$ cat src/rtl/edge_burst_pkg.sv
// Shared constants and types for the edge-burst detector.
package edge_burst_pkg;

  // Edge qualification encodings for edge_mode
  localparam logic [1:0] EDGE_OFF  = 2'b00;
  localparam logic [1:0] EDGE_RISE = 2'b01;
  localparam logic [1:0] EDGE_FALL = 2'b10;
  localparam logic [1:0] EDGE_BOTH = 2'b11;

  // Per-channel window state
  typedef enum logic {
    IDLE,
    ARMED
  } state_e;

endpackage

$ cat src/rtl/edge_burst_channel.sv
// One detector channel: synchroniser, edge detect, window FSM, counters, flag.
module edge_burst_channel
  import edge_burst_pkg::*;
#(
  parameter int unsigned WINDOW_W    = 8,
  parameter int unsigned COUNT_W     = 4,
  parameter int unsigned SYNC_STAGES = 2
) (
  input  logic                clk,
  input  logic                reset_n,
  input  logic                sig_in,
  input  logic [WINDOW_W-1:0] window_len,
  input  logic [COUNT_W-1:0]  threshold,
  input  logic [1:0]          edge_mode,
  input  logic                sticky,
  input  logic                flag_clr,
  output logic                flag,
  output logic                hit_pulse,
  output logic [COUNT_W-1:0]  edge_count
);

  logic [SYNC_STAGES-1:0] sync_q;
  logic                   s, s_d_q;
  logic                   edge_det;
  state_e                 state_q, state_d;
  logic [WINDOW_W-1:0]    win_q, win_d;
  logic [COUNT_W-1:0]     cnt_q, cnt_d, cnt_next, cnt_inc;
  logic                   done_q, done_d;
  logic                   flag_q, flag_d;
  logic                   hit_q, hit, close;
  logic [WINDOW_W-1:0]    eff_win;
  logic [COUNT_W-1:0]     eff_thr;
  logic [WINDOW_W:0]      win_inc;

  assign s = sync_q[SYNC_STAGES-1];

  // Synchroniser chain plus the one-cycle delay used for edge detection
  always_ff @(posedge clk or negedge reset_n) begin
    if (!reset_n) begin
      sync_q <= '0;
      s_d_q  <= 1'b0;
    end else begin
      sync_q <= {sync_q[SYNC_STAGES-2:0], sig_in};
      s_d_q  <= s;
    end
  end

  // Qualify the raw rise/fall events by the configured edge mode
  always_comb begin
    edge_det = 1'b0;
    case (edge_mode)
      EDGE_RISE: edge_det = s & ~s_d_q;
      EDGE_FALL: edge_det = ~s & s_d_q;
      EDGE_BOTH: edge_det = s ^ s_d_q;
      default:   edge_det = 1'b0;
    endcase
  end

  // Zero-valued configs behave as 1
  assign eff_win = (window_len == '0) ? WINDOW_W'(1) : window_len;
  assign eff_thr = (threshold == '0) ? COUNT_W'(1) : threshold;
  // Extra bit keeps the close compare safe if window_len shrinks mid-window
  assign win_inc = {1'b0, win_q} + (WINDOW_W + 1)'(1);
  assign cnt_inc = (cnt_q == '1) ? cnt_q : cnt_q + COUNT_W'(1);

  // Window FSM next-state, counters and hit detection
  always_comb begin
    state_d  = state_q;
    win_d    = win_q;
    cnt_d    = cnt_q;
    done_d   = done_q;
    cnt_next = cnt_q;
    hit      = 1'b0;
    close    = 1'b0;
    case (state_q)
      IDLE: begin
        win_d  = '0;
        cnt_d  = '0;
        done_d = 1'b0;
        if (edge_det) begin
          hit = (eff_thr == COUNT_W'(1));
          // A one-cycle window opens and closes in the same cycle
          if (eff_win == WINDOW_W'(1)) begin
            close = 1'b1;
          end else begin
            state_d = ARMED;
            win_d   = WINDOW_W'(1);
            cnt_d   = COUNT_W'(1);
            done_d  = hit;
          end
        end
      end
      ARMED: begin
        cnt_next = edge_det ? cnt_inc : cnt_q;
        hit      = edge_det && !done_q && (cnt_next == eff_thr);
        if (win_inc >= {1'b0, eff_win}) begin
          close   = 1'b1;
          state_d = IDLE;
          win_d   = '0;
          cnt_d   = '0;
          done_d  = 1'b0;
        end else begin
          win_d  = win_inc[WINDOW_W-1:0];
          cnt_d  = cnt_next;
          done_d = done_q | hit;
        end
      end
      default: state_d = IDLE;
    endcase
  end

  // Flag next-state: clears first, set last so a hit always wins
  always_comb begin
    flag_d = flag_q;
    // IDLE term clears a non-sticky flag set by a hit in the closing cycle
    if (!sticky && (close || state_q == IDLE)) flag_d = 1'b0;
    if (flag_clr) flag_d = 1'b0;
    if (hit) flag_d = 1'b1;
  end

  // FSM, counter and output registers
  always_ff @(posedge clk or negedge reset_n) begin
    if (!reset_n) begin
      state_q <= IDLE;
      win_q   <= '0;
      cnt_q   <= '0;
      done_q  <= 1'b0;
      flag_q  <= 1'b0;
      hit_q   <= 1'b0;
    end else begin
      state_q <= state_d;
      win_q   <= win_d;
      cnt_q   <= cnt_d;
      done_q  <= done_d;
      flag_q  <= flag_d;
      hit_q   <= hit;
    end
  end

  assign flag       = flag_q;
  assign hit_pulse  = hit_q;
  assign edge_count = cnt_q;

endmodule

$ cat src/rtl/edge_burst_detector.sv
// Multi-channel edge-burst detector: replicates the channel and aggregates outputs.
module edge_burst_detector
  import edge_burst_pkg::*;
#(
  parameter int unsigned CHANNELS    = 4,
  parameter int unsigned WINDOW_W    = 8,
  parameter int unsigned COUNT_W     = 4,
  parameter int unsigned SYNC_STAGES = 2
) (
  input  logic                        clk,
  input  logic                        reset_n,
  input  logic [CHANNELS-1:0]         sig_in,
  input  logic [WINDOW_W-1:0]         window_len,
  input  logic [COUNT_W-1:0]          threshold,
  input  logic [1:0]                  edge_mode,
  input  logic                        sticky,
  input  logic [CHANNELS-1:0]         flag_clr,
  output logic [CHANNELS-1:0]         flag,
  output logic [CHANNELS-1:0]         hit_pulse,
  output logic                        any_flag,
  output logic [CHANNELS*COUNT_W-1:0] edge_count
);

  // One independent channel per input line
  for (genvar i = 0; i < CHANNELS; i++) begin : g_chan
    edge_burst_channel #(
      .WINDOW_W   (WINDOW_W),
      .COUNT_W    (COUNT_W),
      .SYNC_STAGES(SYNC_STAGES)
    ) u_chan (
      .clk       (clk),
      .reset_n   (reset_n),
      .sig_in    (sig_in[i]),
      .window_len(window_len),
      .threshold (threshold),
      .edge_mode (edge_mode),
      .sticky    (sticky),
      .flag_clr  (flag_clr[i]),
      .flag      (flag[i]),
      .hit_pulse (hit_pulse[i]),
      .edge_count(edge_count[i*COUNT_W +: COUNT_W])
    );
  end

  assign any_flag = |flag;

endmodule

$ cat config.mk
export PLATFORM = asap7
export DESIGN_NAME = edge_burst_detector
export DESIGN_NICKNAME = d
export VERILOG_FILES = /design/src/rtl/edge_burst_pkg.sv /design/src/rtl/edge_burst_channel.sv /design/src/rtl/edge_burst_detector.sv
export SDC_FILE = /design/constraint.sdc
export NUM_CORES = 1
export LEC_CHECK = 0
export BUFFER_PORTS_ARGS = -buffer_cell BUFx4_ASAP7_75t_R
export CAP_MARGIN = 20
export CORE_MARGIN = 0.75
export CORE_UTILIZATION = 35
export CORNER = BC
export DETAILED_ROUTE_END_ITERATION = 7
export GPL_ROUTABILITY_DRIVEN = 0
export GPL_TIMING_DRIVEN = 0
export PLACE_DENSITY = 0.54
export SYNTH_ARGS = -nofsm -noshare
export SYNTH_HDL_FRONTEND = slang
export SYNTH_SLANG_ARGS = --single-unit
$ cat constraint.sdc
# times in ps, capacitances in fF
create_clock -name clk -period 550 [get_ports clk]
set_input_delay 27.5 -clock clk [delete_from_list [all_inputs] [get_ports clk]]
set_output_delay 27.5 -clock clk [all_outputs]
set_load 3 [all_outputs]
==> results of run 1 <==
-- area by class of cell --
class	instances	area, µm²
tie	76	3.324
clock inverter	4	0.3062
sequential	76	28.81
clock buffer	11	1.166
inverter	71	3.149
multi-input combinational	346	39.67
buffer	32	2.624
tap	106	3.091
timing repair buffer	52	5.074
fill	1091	120.7
-- cell usage in the layout (no fill, tap or decap), drive strengths merged --
master and instances:
TIEHI 76, INV 75, AND3 29, OR3 35, AO222 3, OR5 6
AO22 9, XNOR2 23, OA22 2, AOI22 4, DFFASRHQN 76, AND2 21
AO221 8, AO21 21, AO33 1, OA21 19, FA 3, AND4 4
AOI221 7, BUF 95, OA31 2, OR2 14, AOI21 9, NOR3 7
NAND3 2, AOI211 5, NAND2 16, OAI22 2, NOR2 23, AO211 1
OR4 17, OAI21 19, OA222 3, OA221 1, OA211 14, MAJ 2
AO32 8, XOR2 6
-- tightest hold or removal path, stage by stage --
cell and delay [ps]:
BUFx4 15, NOR2x1 7, OAI21x1 6, NAND3x1 7
-- power groups by stage --
stage | clock, W | sequential [W] | combinational, W
after floorplan | 0 | 0.000273 | 0.000393
after global placement | 0 | 0.000279 | 0.000471
after detailed placement | 0 | 0.000279 | 0.000474
after CTS | 0.000134 | 0.000274 | 0.000478
after global routing | 0.000140 | 0.000277 | 0.000498
final | 0.000130 | 0.000274 | 0.000477
-- registers in the layout (all words and copies together), names as in the netlist --
signal / flops
g_chan.u_chan.win_q: 32
g_chan.u_chan.edge_count: 16
g_chan.u_chan.sync_q: 8
g_chan.u_chan.done_q: 4
g_chan.u_chan.flag: 4
g_chan.u_chan.hit_pulse: 4
g_chan.u_chan.s_d_q: 4
g_chan.u_chan.state_q: 4
-- logic make-up (layout without fill, tap and decap cells) --
group,Yosys count,count (layout),share of synthesized area
buffers and inverters,103,170,0.07771
AND/OR/NAND/NOR,174,174,0.2235
other,1,76,0.0005887
flip-flops,76,76,0.3878
AO/OA/AOI/OAI,138,138,0.2361
XOR/XNOR,29,29,0.06260
adder cells (fa/ha/maj),5,5,0.01177
-- per-layer routing --
layer	routed length (µm)	GRT usage	up-vias
M5	50	0.02469	0
M1	-	-	2051
M2	667	0.1762	3135
M3	803	0.1566	244
M6	0	0	0
M7	0	0	-
M4	87	0.01496	44
-- metrics by stage --
step | power (W) | instance area (µm²) | worst slack, ps | hold WS, ps | utilization
floorplan | 0.0006667 | 77.58 | 260.0 | 10.60 | -
global placement | 0.0007500 | 85.16 | 237.0 | 31.05 | 0.4097
detailed placement | 0.0007533 | 85.16 | 237.5 | 31.13 | 0.4097
CTS | 0.0008855 | 87.22 | 233.6 | 0.3863 | 0.4196
global route | 0.0009147 | 87.22 | 224.9 | 0.0007286 | 0.4196
finish | 0.0008815 | 87.22 | 234.6 | 2.064 | 0.4196
-- cell usage after synthesis, types with 3 or more instances --
| master | count | share of area |
|---|---|---|
| FAx1 | 3 | 0.0082 |
| XOR2x2 | 6 | 0.013 |
| OR5x1 | 6 | 0.0094 |
| AOI22x1 | 4 | 0.0078 |
| AO22x1 | 8 | 0.014 |
| AND2x2 | 21 | 0.025 |
| NAND2x1 | 15 | 0.018 |
| OR4x1 | 17 | 0.023 |
| AOI211x1 | 5 | 0.012 |
| AO222x2 | 3 | 0.0071 |
| DFFASRHQNx1 | 76 | 0.39 |
| OR3x1 | 33 | 0.039 |
| INVx1 | 69 | 0.041 |
| NOR2x1 | 23 | 0.027 |
| AND3x1 | 25 | 0.029 |
| OA211x2 | 14 | 0.022 |
| AND3x2 | 3 | 0.0041 |
| OAI21x1 | 19 | 0.030 |
| XNOR2x2 | 23 | 0.050 |
| OA222x2 | 3 | 0.0071 |
| BUFx3 | 4 | 0.0047 |
| AND4x1 | 4 | 0.0055 |
| OA21x2 | 19 | 0.026 |
| AOI21x1 | 9 | 0.014 |
| AOI221x1 | 7 | 0.019 |
| AO21x1 | 21 | 0.025 |
| OR2x2 | 14 | 0.016 |
| NOR3x1 | 7 | 0.015 |
| AO221x1 | 8 | 0.016 |
| AO32x1 | 8 | 0.013 |
| BUFx2 | 24 | 0.024 |
-- how the worst max path moves through the flow --
| stage | startpoint | to | slack (ps) |
|---|---|---|---|
| floorplan | g_chan[0].u_chan.win_q[0] | g_chan[0].u_chan.win_q[6] | 260 |
| global placement | g_chan[0].u_chan.win_q[0] | g_chan[0].u_chan.win_q[6] | 237 |
| detailed placement | g_chan[0].u_chan.win_q[0] | g_chan[0].u_chan.win_q[6] | 237 |
| CTS | g_chan[0].u_chan.win_q[0] | g_chan[0].u_chan.win_q[6] | 234 |
| global route | g_chan[0].u_chan.win_q[0] | g_chan[0].u_chan.win_q[6] | 225 |
| finish | g_chan[0].u_chan.win_q[0] | g_chan[0].u_chan.win_q[6] | 235 |
==> implementation parameters, run 1 <==
Parameter                              Value

Synthesis
  Number of synthesized register bits    76
  Post-synthesis cell area    approximately 74 µm²
  Fraction of registers with async set/reset    1.000
  Fraction of the yosys area taken by sequential cells    0.3878
  Number of unique standard cell types used by synthesis    48
  Post-synth top flop    DFFASRHQNx1
  Post-synthesis cell count    approximately 530
  Number of warnings issued by yosys    1
  Synthesized area per cell    0.1413 µm²

STA
  Fmax    about 3200 MHz
  Slew at the pin closest to its max-slew limit    between 150 and 200 ps
  Setup TNS after final layout    0 ps
  Max Clock Skew    4.426 ps
  Hold violation count in the final report    0
  Tmin final    315.4 ps
  Ratio of final minimum period to clock period    0.5735
  Max-Slew Margin vs Limit    0.5064
  Final count of negative-setup-slack endpoints    0
  Final slew viol count    0
  RSZ-0062 raised after global routing    false

Die
  Starting utilization of the core area    0.3574
  I/O Pins    50
  Num rows    53
  Core Region    between 200 and 250 µm²
  Total Die Area    258.2 µm²
  Die extent in x    16.07 µm
  Die Span Y    16.07 µm

Global routing
  Global route total overflow    0
  Largest net degree at the start of global routing    77
  Global-route wire length before repair    2540 µm
  Vias in the first global route    5176
  GRT Total Usage    0.07646

Clocking
  CTS Hold Buffers Added    8
  Post-CTS Setup Repair Bufs    0
  Post-CTS sizing    0
  Clock insertion delay at the later pin of the skew report    49 ps
  Clock edge transition at the registers on the reported setup and hold paths    17 ps
  TritonCTS clock tree    built
  Number of CTS-inserted buffers    9
  Clock tree sinks    76
  Longest Clk Path Bufs    2
  Number of levels in the clock H-tree    3
  Clock root buffer    BUFx4

Power and ir drop
  Share of total power in the clock network    0.148
  Internal power of the cells    0.0005199 W
  Sw Ratio    0.4102
  Combinational share of power    0.541
  Largest vdd supply drop    between 2 and 2.5 mV
  Leakage power of the design    43.96 nW
  Power spent charging and discharging nets    roughly 0.00036 W
  Pwr dens    10110 nW/µm²
  Sequential cell fraction of total power    0.311

Critical path
  Top fanout value on the critical path    10
  Top Family by Delay on Critical Path    simple AND/OR/NAND/NOR gates
  Combined buffer and inverter count along the critical path    3
  Slowest stage delay, CP    44 ps
  Startpoint of the lowest-slack register-to-register path    g_chan[0].u_chan.win_q[0]
  Cells on worst reg2reg path    11
  Type of element capturing the critical path    flip-flop
  End of the worst register-to-register path    g_chan[0].u_chan.win_q[6]
  WS Path Type    reg2reg
  Arrival time of the worst setup path    350 ps
  Max stage delay cell, worst path    OR5x1
  Number of cells on the critical path    11
  Kind of start point of the critical path    flip-flop
  Req. time, crit path    584 ps
  Cell-by-cell listing of the critical path    BUFx6f, OR5x1, OR3x2, INVx2, FAx1, AO21x1, AO221x1, AO21x1, AND3x2, BUFx6f, AND3x2
  Worst reg2reg setup slack    235 ps

Layout
  Number of diodes added for antenna fixing    0
  Synthesis-to-layout area growth    17.39%
  Layout net count    approximately 690
  Fraction of final layout cells sized beyond drive strength 1    0.3308
  Count of placed standard cells in the final layout, fillers left out    774

Detailed routing
  Via/cell ratio    just over 7
  Initial DRT Pass Iterations    4
  Wire per inst    2.079 µm
  Vias after detailed routing    5474
  Overall routed net length    1609 µm
  Antenna-violating nets left    0
  First-iteration detailed-routing DRC count    145
  Detailed-route DRC error count    0

Place
  Port-buffer cells    44
  HPWL Detailed    1201 µm
  Cells after DPL    751

Worst hold path
  Hold Path Class    in2reg
  Depth of the worst hold-timing path    4
  Launch instance of the worst min-delay path    flag_clr[2]
  WHS Endpoint    g_chan[2].u_chan.flag

Run
  Maximum Capacitance Violations    0

Run status
  Result of the run    finished, final reports clean
No activity file was read; power rests on OpenSTA's default activity.
==> run 2: changes to the inputs <==
- PLACE_DENSITY: 0.54 -> 0.55
- clock period: 550 -> 279 ps (I/O delays scaled with it)
==> run 2 against run 1 <==
  * The run now ends with negative setup slack unresolved
  * Register-to-register slack worse by 240 ps
  * Sequential share of layout area is 1.4 points lower
  * Cell count is 4.4% higher
  * Routed wire length is 0.19% higher
  * Flip-flop and latch count stayed put
  * Critical path type unchanged
==> implementation parameters, run 2 (synthesized netlist as in run 1, its figures left out) <==
Parameter                              Value

Clocking
  TritonCTS clock tree    built
  Clock insertion delay at the later pin of the skew report    a little under 50 ps
  Clock tree sinks    76
  Number of levels in the clock H-tree    3
  Number of CTS-inserted buffers    9
  Clock edge transition at the registers on the reported setup and hold paths    19 ps
  Clock root buffer    BUFx4
  Longest Clk Path Bufs    2

Die
  Die Span Y    between 15 and 20 µm
  Num rows    53
  I/O Pins    50
  Core Region    207.9 µm²
  Starting utilization of the core area    0.3574
  Total Die Area    258.2 µm²
  Die extent in x    around 16 µm

Place
  HPWL Detailed    about 1200 µm
  Port-buffer cells    44
  Post-DP Area    85.70 µm²

Global routing
  Largest net degree at the start of global routing    77
  Global-route wire length before repair    2553 µm
  M3 Resource Use GR    0.1583
  Global route total overflow    0
  Vias in the first global route    5278
  GRT Total Usage    0.07659
  GRT Max-Usage Layer    M2
  Grt M2 use    0.1778
  Fraction of M4 tracks used by global routing    0.01360

Run status
  Result of the run    finished, violations left
  Violations in the final reports    negative setup slack

Detailed routing
  Detailed-route DRC error count    0
  Overall routed net length    1612 µm
  Antenna-violating nets left    0
  Wire per inst    ~2.0 µm
  Vias after detailed routing    approximately 5700
  Initial DRT Pass Iterations    4
  Via/cell ratio    about 7
  First-iteration detailed-routing DRC count    135

STA
  Setup TNS after final layout    -3.290 ps
  RSZ-0062 raised after global routing    true
  Max-Slew Margin vs Limit    0.4771
  Final worst slack    -1.777 ps
  Ratio of final minimum period to clock period    1.006
  Final slew viol count    0
  Fmax    3562 MHz
  Max Clock Skew    between 3 and 4 ps
  Tmin final    between 200 and 300 ps
  Final-layout worst hold slack    0.08507 ps
  Final count of negative-setup-slack endpoints    4
  Slew at the pin closest to its max-slew limit    167.3 ps
  Hold violation count in the final report    0

Layout
  Fraction of final layout cells sized beyond drive strength 1    0.3661
  Synthesis-to-layout area growth    22.43%
  Non-Filler Cell Area, Final    90.96 µm²
  Flip-flop count of the largest register after layout    32
  Number of diodes added for antenna fixing    0
  Fill cells    1045
  Commonest cells after routing, fill and taps aside    76 x DFFASRHQNx1, 76 x TIEHIx1, 69 x INVx1
  Register containing the most flip-flops in the final layout    g_chan.u_chan.win_q
  Layout net count    725

Critical path
  Startpoint of the lowest-slack register-to-register path    g_chan[0].u_chan.win_q[2]
  Top fanout value on the critical path    6
  Arrival time of the worst setup path    316 ps
  WS Path Type    reg2reg
  Type of element capturing the critical path    flip-flop
  Launch point of the critical path    g_chan[0].u_chan.win_q[2]
  Kind of start point of the critical path    flip-flop
  Cells on worst reg2reg path    10
  Req. time, crit path    314 ps

Power and ir drop
  Largest vdd supply drop    4.442 mV
  Leakage power of the design    48.47 nW
  Pwr dens    20140 nW/µm²

Run
  Maximum Capacitance Violations    0

Worst hold path
  Hold Path Class    in2async
## run 2: changes by cell type in the layout (fill, tap and decap cells not counted), sizes merged
cell	change
BUF	+34
## run 2: metal layers
layer / vias up / wire length, µm
M7: - / 0
M6: 0 / 0
M5: 0 / 40
M4: 38 / 103
M3: 259 / 811
M2: 3261 / 657
M1: 2118 / -
## run 2: final timing paths
check / slack (ps) / endpoint
setup reg to reg: -2 / g_chan[0].u_chan.win_q[6]
setup / recovery: -2 / g_chan[0].u_chan.win_q[6]
max in group asynchronous: 239 / g_chan[2].u_chan.flag
hold reg to reg: 29 / g_chan[1].u_chan.sync_q[1]
min in group clk: 3 / g_chan[3].u_chan.flag
hold / removal: 0.09 / g_chan[3].u_chan.win_q[5]
## run 2: area by class of cell
type,instances,area (µm²),area share
Multi-Input combinational cell,346,40.18,0.4417
Sequential cell,76,28.81,0.3167
Timing Repair Buffer,89,8.252,0.09072
Tie cell,76,3.324,0.03654
Inverter,71,3.164,0.03478
Tap cell,106,3.091,0.03398
Buffer,28,2.377,0.02613
Clock buffer,12,1.400,0.01539
Clock inverter,4,0.3645,0.004007
## run 2: per-stage QoR
stage / worst slack, ps / instances / power [W] / utilization
CTS: -10.84 / 802 / 0.001838 / 0.4354
detailed placement: -27.90 / 751 / 0.001497 / 0.4123
floorplan: -8.683 / 601 / 0.001331 / -
global route: -8.119 / 808 / 0.001899 / 0.4376
global placement: -27.32 / 751 / 0.001489 / 0.4123
finish: -1.777 / 808 / 0.001832 / 0.4376
## run 2: where the power goes
part / switching, W / total (W) / internal [W]
clock network: 0.000158 / 0.000290 / 0.000132
logic: 0.000498 / 0.00101 / 0.000508
registers: 0.0000766 / 0.000537 / 0.000460
total: 0.000732 / 0.00183 / 0.00110
## run 2: what timing repair did
item	CTS	global route
setup buffers	13	10
resized for setup	6	1
hold buffers	20	0
endpoints found under the hold margin	54	0
endpoints found under the setup margin	31	33
cloned	2	0
pin swaps	11	9
## run 2: worst max-delay path: stages (launching register included)
cell,delay (ps)
DFFASRHQNx1,52
OR5x1,38
OR3x2,29
INVx3,8
FAx1,36
AO21x1,15
AO221x1,15
AO21x1,15
AND3x4,25
BUFx6f,15
AND3x2,19
==> run 3: changes to the inputs <==
- SYNTH_HIERARCHICAL: unset -> 1
- SYNTH_MINIMUM_KEEP_SIZE: unset -> 0
==> run 3 against run 2 <==
  * The run ends with negative hold slack unresolved
  * Sequential power up 4.3%
  * Cell count increased by 2.0%
  * Largest power group unchanged
  * Via count is 0.92% lower
  * Sequential share of layout area shrank 0.49 points
  * Largest cell class unchanged
  * Highest routed layer unchanged
  * Routed wire length fell by 0.74%
  * Critical path depth fell by 1
  * Fmax up 4.6%
  * First-iteration DRC count shrank 11%
  * Non-clock buffer count shrank 9
  * Worst setup slack improved by 12 ps
  * Core utilization fell by 0.77 points
  * Final area rose by 1.6%
==> implementation parameters, run 3 <==
Parameter                              Value

Detailed routing
  Via/cell ratio    between 6 and 7
  Overall routed net length    1600 µm
  Antenna-violating nets left    0
  First-iteration detailed-routing DRC count    120
  Highest layer used for signal routing    M5
  Wire per inst    1.942 µm
  Vias after detailed routing    5624
  M3 Routed Length    796 µm
  Initial DRT Pass Iterations    4
  Total routed wire length on the M2 layer    677 µm
  Detailed-route DRC error count    0
  Routed length on M4    94 µm

STA
  RSZ-0062 raised after global routing    false
  Max Clock Skew    3.083 ps
  Fmax    3726 MHz
  Tmin final    268.4 ps
  Slew at the pin closest to its max-slew limit    roughly 160 ps
  Max-Slew Margin vs Limit    0.5006
  Final-layout worst hold slack    -1.712 ps
  Final count of negative-setup-slack endpoints    0
  Hold violation count in the final report    1
  Final slew viol count    0
  Ratio of final minimum period to clock period    0.9620
  Setup TNS after final layout    0 ps

Synthesis
  Fraction of post-synthesis cell area in the top cell type by area    0.3781
  Area contributors post-synth    DFFASRHQNx1 38%, NOR2x1 5.5%, XNOR2x2 5.1%, INVx1 4.4%, AO21x1 3.1%
  Post-synth top flop    DFFASRHQNx1
  Synthesized area per cell    0.1408 µm²
  Number of warnings issued by yosys    36
  Number of unique standard cell types used by synthesis    37
  Fraction of the yosys area taken by sequential cells    0.3781
  Cell taking the most area after synthesis    DFFASRHQNx1
  Fraction of registers with async set/reset    1.000
  Post-synthesis cell count    541
  Post-synthesis cell area    76.20 µm²
  Post-synth top cells    76 x DFFASRHQNx1, 76 x INVx1, 48 x NOR2x1
  Number of synthesized register bits    76

Clocking
  Clock insertion delay at the later pin of the skew report    between 40 and 50 ps
  Post-CTS sizing    0
  Longest Clk Path Bufs    2
  Number of levels in the clock H-tree    3
  Number of CTS-inserted buffers    9
  TritonCTS clock tree    built
  Clock edge transition at the registers on the reported setup and hold paths    19 ps
  Clock tree sinks    76
  Clock root buffer    BUFx4

Critical path
  Combined buffer and inverter count along the critical path    2
  Top fanout value on the critical path    4
  Startpoint of the lowest-slack register-to-register path    g_chan[2].u_chan/win_q[4]
  Type of element capturing the critical path    flip-flop
  Max stage delay cell, worst path    DFFASRHQNx1
  WS Path Type    reg2reg
  Kind of start point of the critical path    flip-flop
  Cells on worst reg2reg path    9
  Top Family by Delay on Critical Path    simple AND/OR/NAND/NOR gates
  Req. time, crit path    313 ps
  Slowest stage delay, CP    46 ps
  Arrival time of the worst setup path    302 ps
  End of the worst register-to-register path    g_chan[2].u_chan/win_q[6]
  Worst reg2reg setup slack    11 ps
  Cell-by-cell listing of the critical path    OR5x1, OR3x2, INVx2, FAx1, AO211x2, OA211x2, OA21x2, BUFx6f, AND3x1

Die
  I/O Pins    50
  Total Die Area    between 200 and 300 µm²
  Starting utilization of the core area    0.3545
  Die extent in x    16.25 µm
  Core Region    approximately 210 µm²
  Die Span Y    16.25 µm
  Num rows    54

Run status
  Violations in the final reports    negative hold slack
  Result of the run    finished, violations left

Layout
  Register containing the most flip-flops in the final layout    g_chan.u_chan/win_q
  Layout net count    739
  Non-Filler Cell Area, Final    92.41 µm²
  Fraction of final layout cells sized beyond drive strength 1    0.3338
  Commonest cells after routing, fill and taps aside    76 x DFFASRHQNx1, 76 x TIEHIx1, 73 x INVx1
  Number of diodes added for antenna fixing    0
  Count of placed standard cells in the final layout, fillers left out    around 820
  Flip-flop count of the largest register after layout    32
  Synthesis-to-layout area growth    21.28%

Place
  Cells after DPL    770
  Port-buffer cells    49
  Post-DP Area    87.54 µm²
  HPWL Detailed    1136 µm

Global routing
  Global route total overflow    0
  Vias in the first global route    between 5000 and 6000
  Largest net degree at the start of global routing    slightly below 80
  GRT Total Usage    0.07522
  Global-route wire length before repair    2568 µm

Worst hold path
  Hold Path Class    in2async

Run
  Maximum Capacitance Violations    0

Power and ir drop
  Largest vdd supply drop    3.968 mV
  Leakage power of the design    roughly 48 nW
  Pwr dens    19920 nW/µm²
[run 3: cell count changes in the layout (fill, tap and decap cells not counted), moves of 6 or more]
cell,previous run,this run
NOR2x1,22,48
OA21x2,19,7
OR3x1,33,20
BUFx6f,3,9
OR2x2,14,20
BUFx2,44,28
AO21x1,21,27
[run 3: what timing repair did]
action	in CTS	in global routing
hold buffers	17	1
cloned	0	0
pin swaps	6	16
endpoints found under the setup margin	35	21
setup buffers	20	6
hold endpoints to repair	40	4
[run 3: worst max path at each step]
stage / start / end / slack [ps] / cells after the start
2_1_floorplan: g_chan[0].u_chan/win_q[1] / g_chan[0].u_chan/flag / 0.6 / 10
3_3_place_gp: g_chan[1].u_chan/win_q[1] / g_chan[1].u_chan/flag / -14 / 10
3_5_place_dp: g_chan[1].u_chan/win_q[1] / g_chan[1].u_chan/flag / -16 / 10
4_1_cts: g_chan[2].u_chan/win_q[0] / g_chan[2].u_chan/flag / -1 / 11
5_1_grt: g_chan[0].u_chan/win_q[3] / g_chan[0].u_chan/flag / 3 / 9
6_report: g_chan[2].u_chan/win_q[4] / g_chan[2].u_chan/win_q[6] / 11 / 9
[run 3: cells by family (layout without fill, tap and decap cells)]
family,Yosys count,after routing,synth area share
adders and majority gates,4,4,0.009759
and+or+nand+nor,192,192,0.2405
AOI/OAI and AO/OA,134,134,0.2225
other,4,76,0.002296
buffers and inverters,97,200,0.07444
xor gates and xnor gates,34,34,0.07233
DFF,76,76,0.3781
[run 3: final cells by class]
type | count | area (µm²)
multi-input combinational | 364 | 41.54
timing repair buffer | 93 | 8.821
clock buffer | 14 | 1.750
buffer | 15 | 1.473
tie | 76 | 3.324
sequential | 76 | 28.81
clock inverter | 2 | 0.1750
inverter | 76 | 3.368
tap | 108 | 3.149
fill | 1115 | 122.5
[run 3: power by group]
group          internal, W  total [W]  switching [W]  leakage (nW)
Clock             0.000158   0.000306       0.000148          1.54
Sequential        0.000462   0.000560      0.0000974          8.22
Combinational     0.000495   0.000975       0.000480          38.2
[run 3: routing by layer]
metal | GRT usage | up-vias
M4 | 0.01300 | 29
M7 | 0 | -
M5 | 0.02096 | 0
M1 | - | 2141
M2 | 0.1815 | 3234
M3 | 0.1513 | 220
M6 | 0 | 0
[run 3: stage by stage]
stage	utilization	setup WS [ps]	hold WS [ps]	total power [W]
after floorplan	-	0.5601	-2.954	0.001295
after global placement	0.4073	-14.06	20.35	0.001467
after detailed placement	0.4073	-15.60	20.25	0.001472
after CTS	0.4309	-0.9575	0.6133	0.001854
after global routing	0.4299	2.892	1.179	0.001910
final	0.4299	10.61	-1.712	0.001841
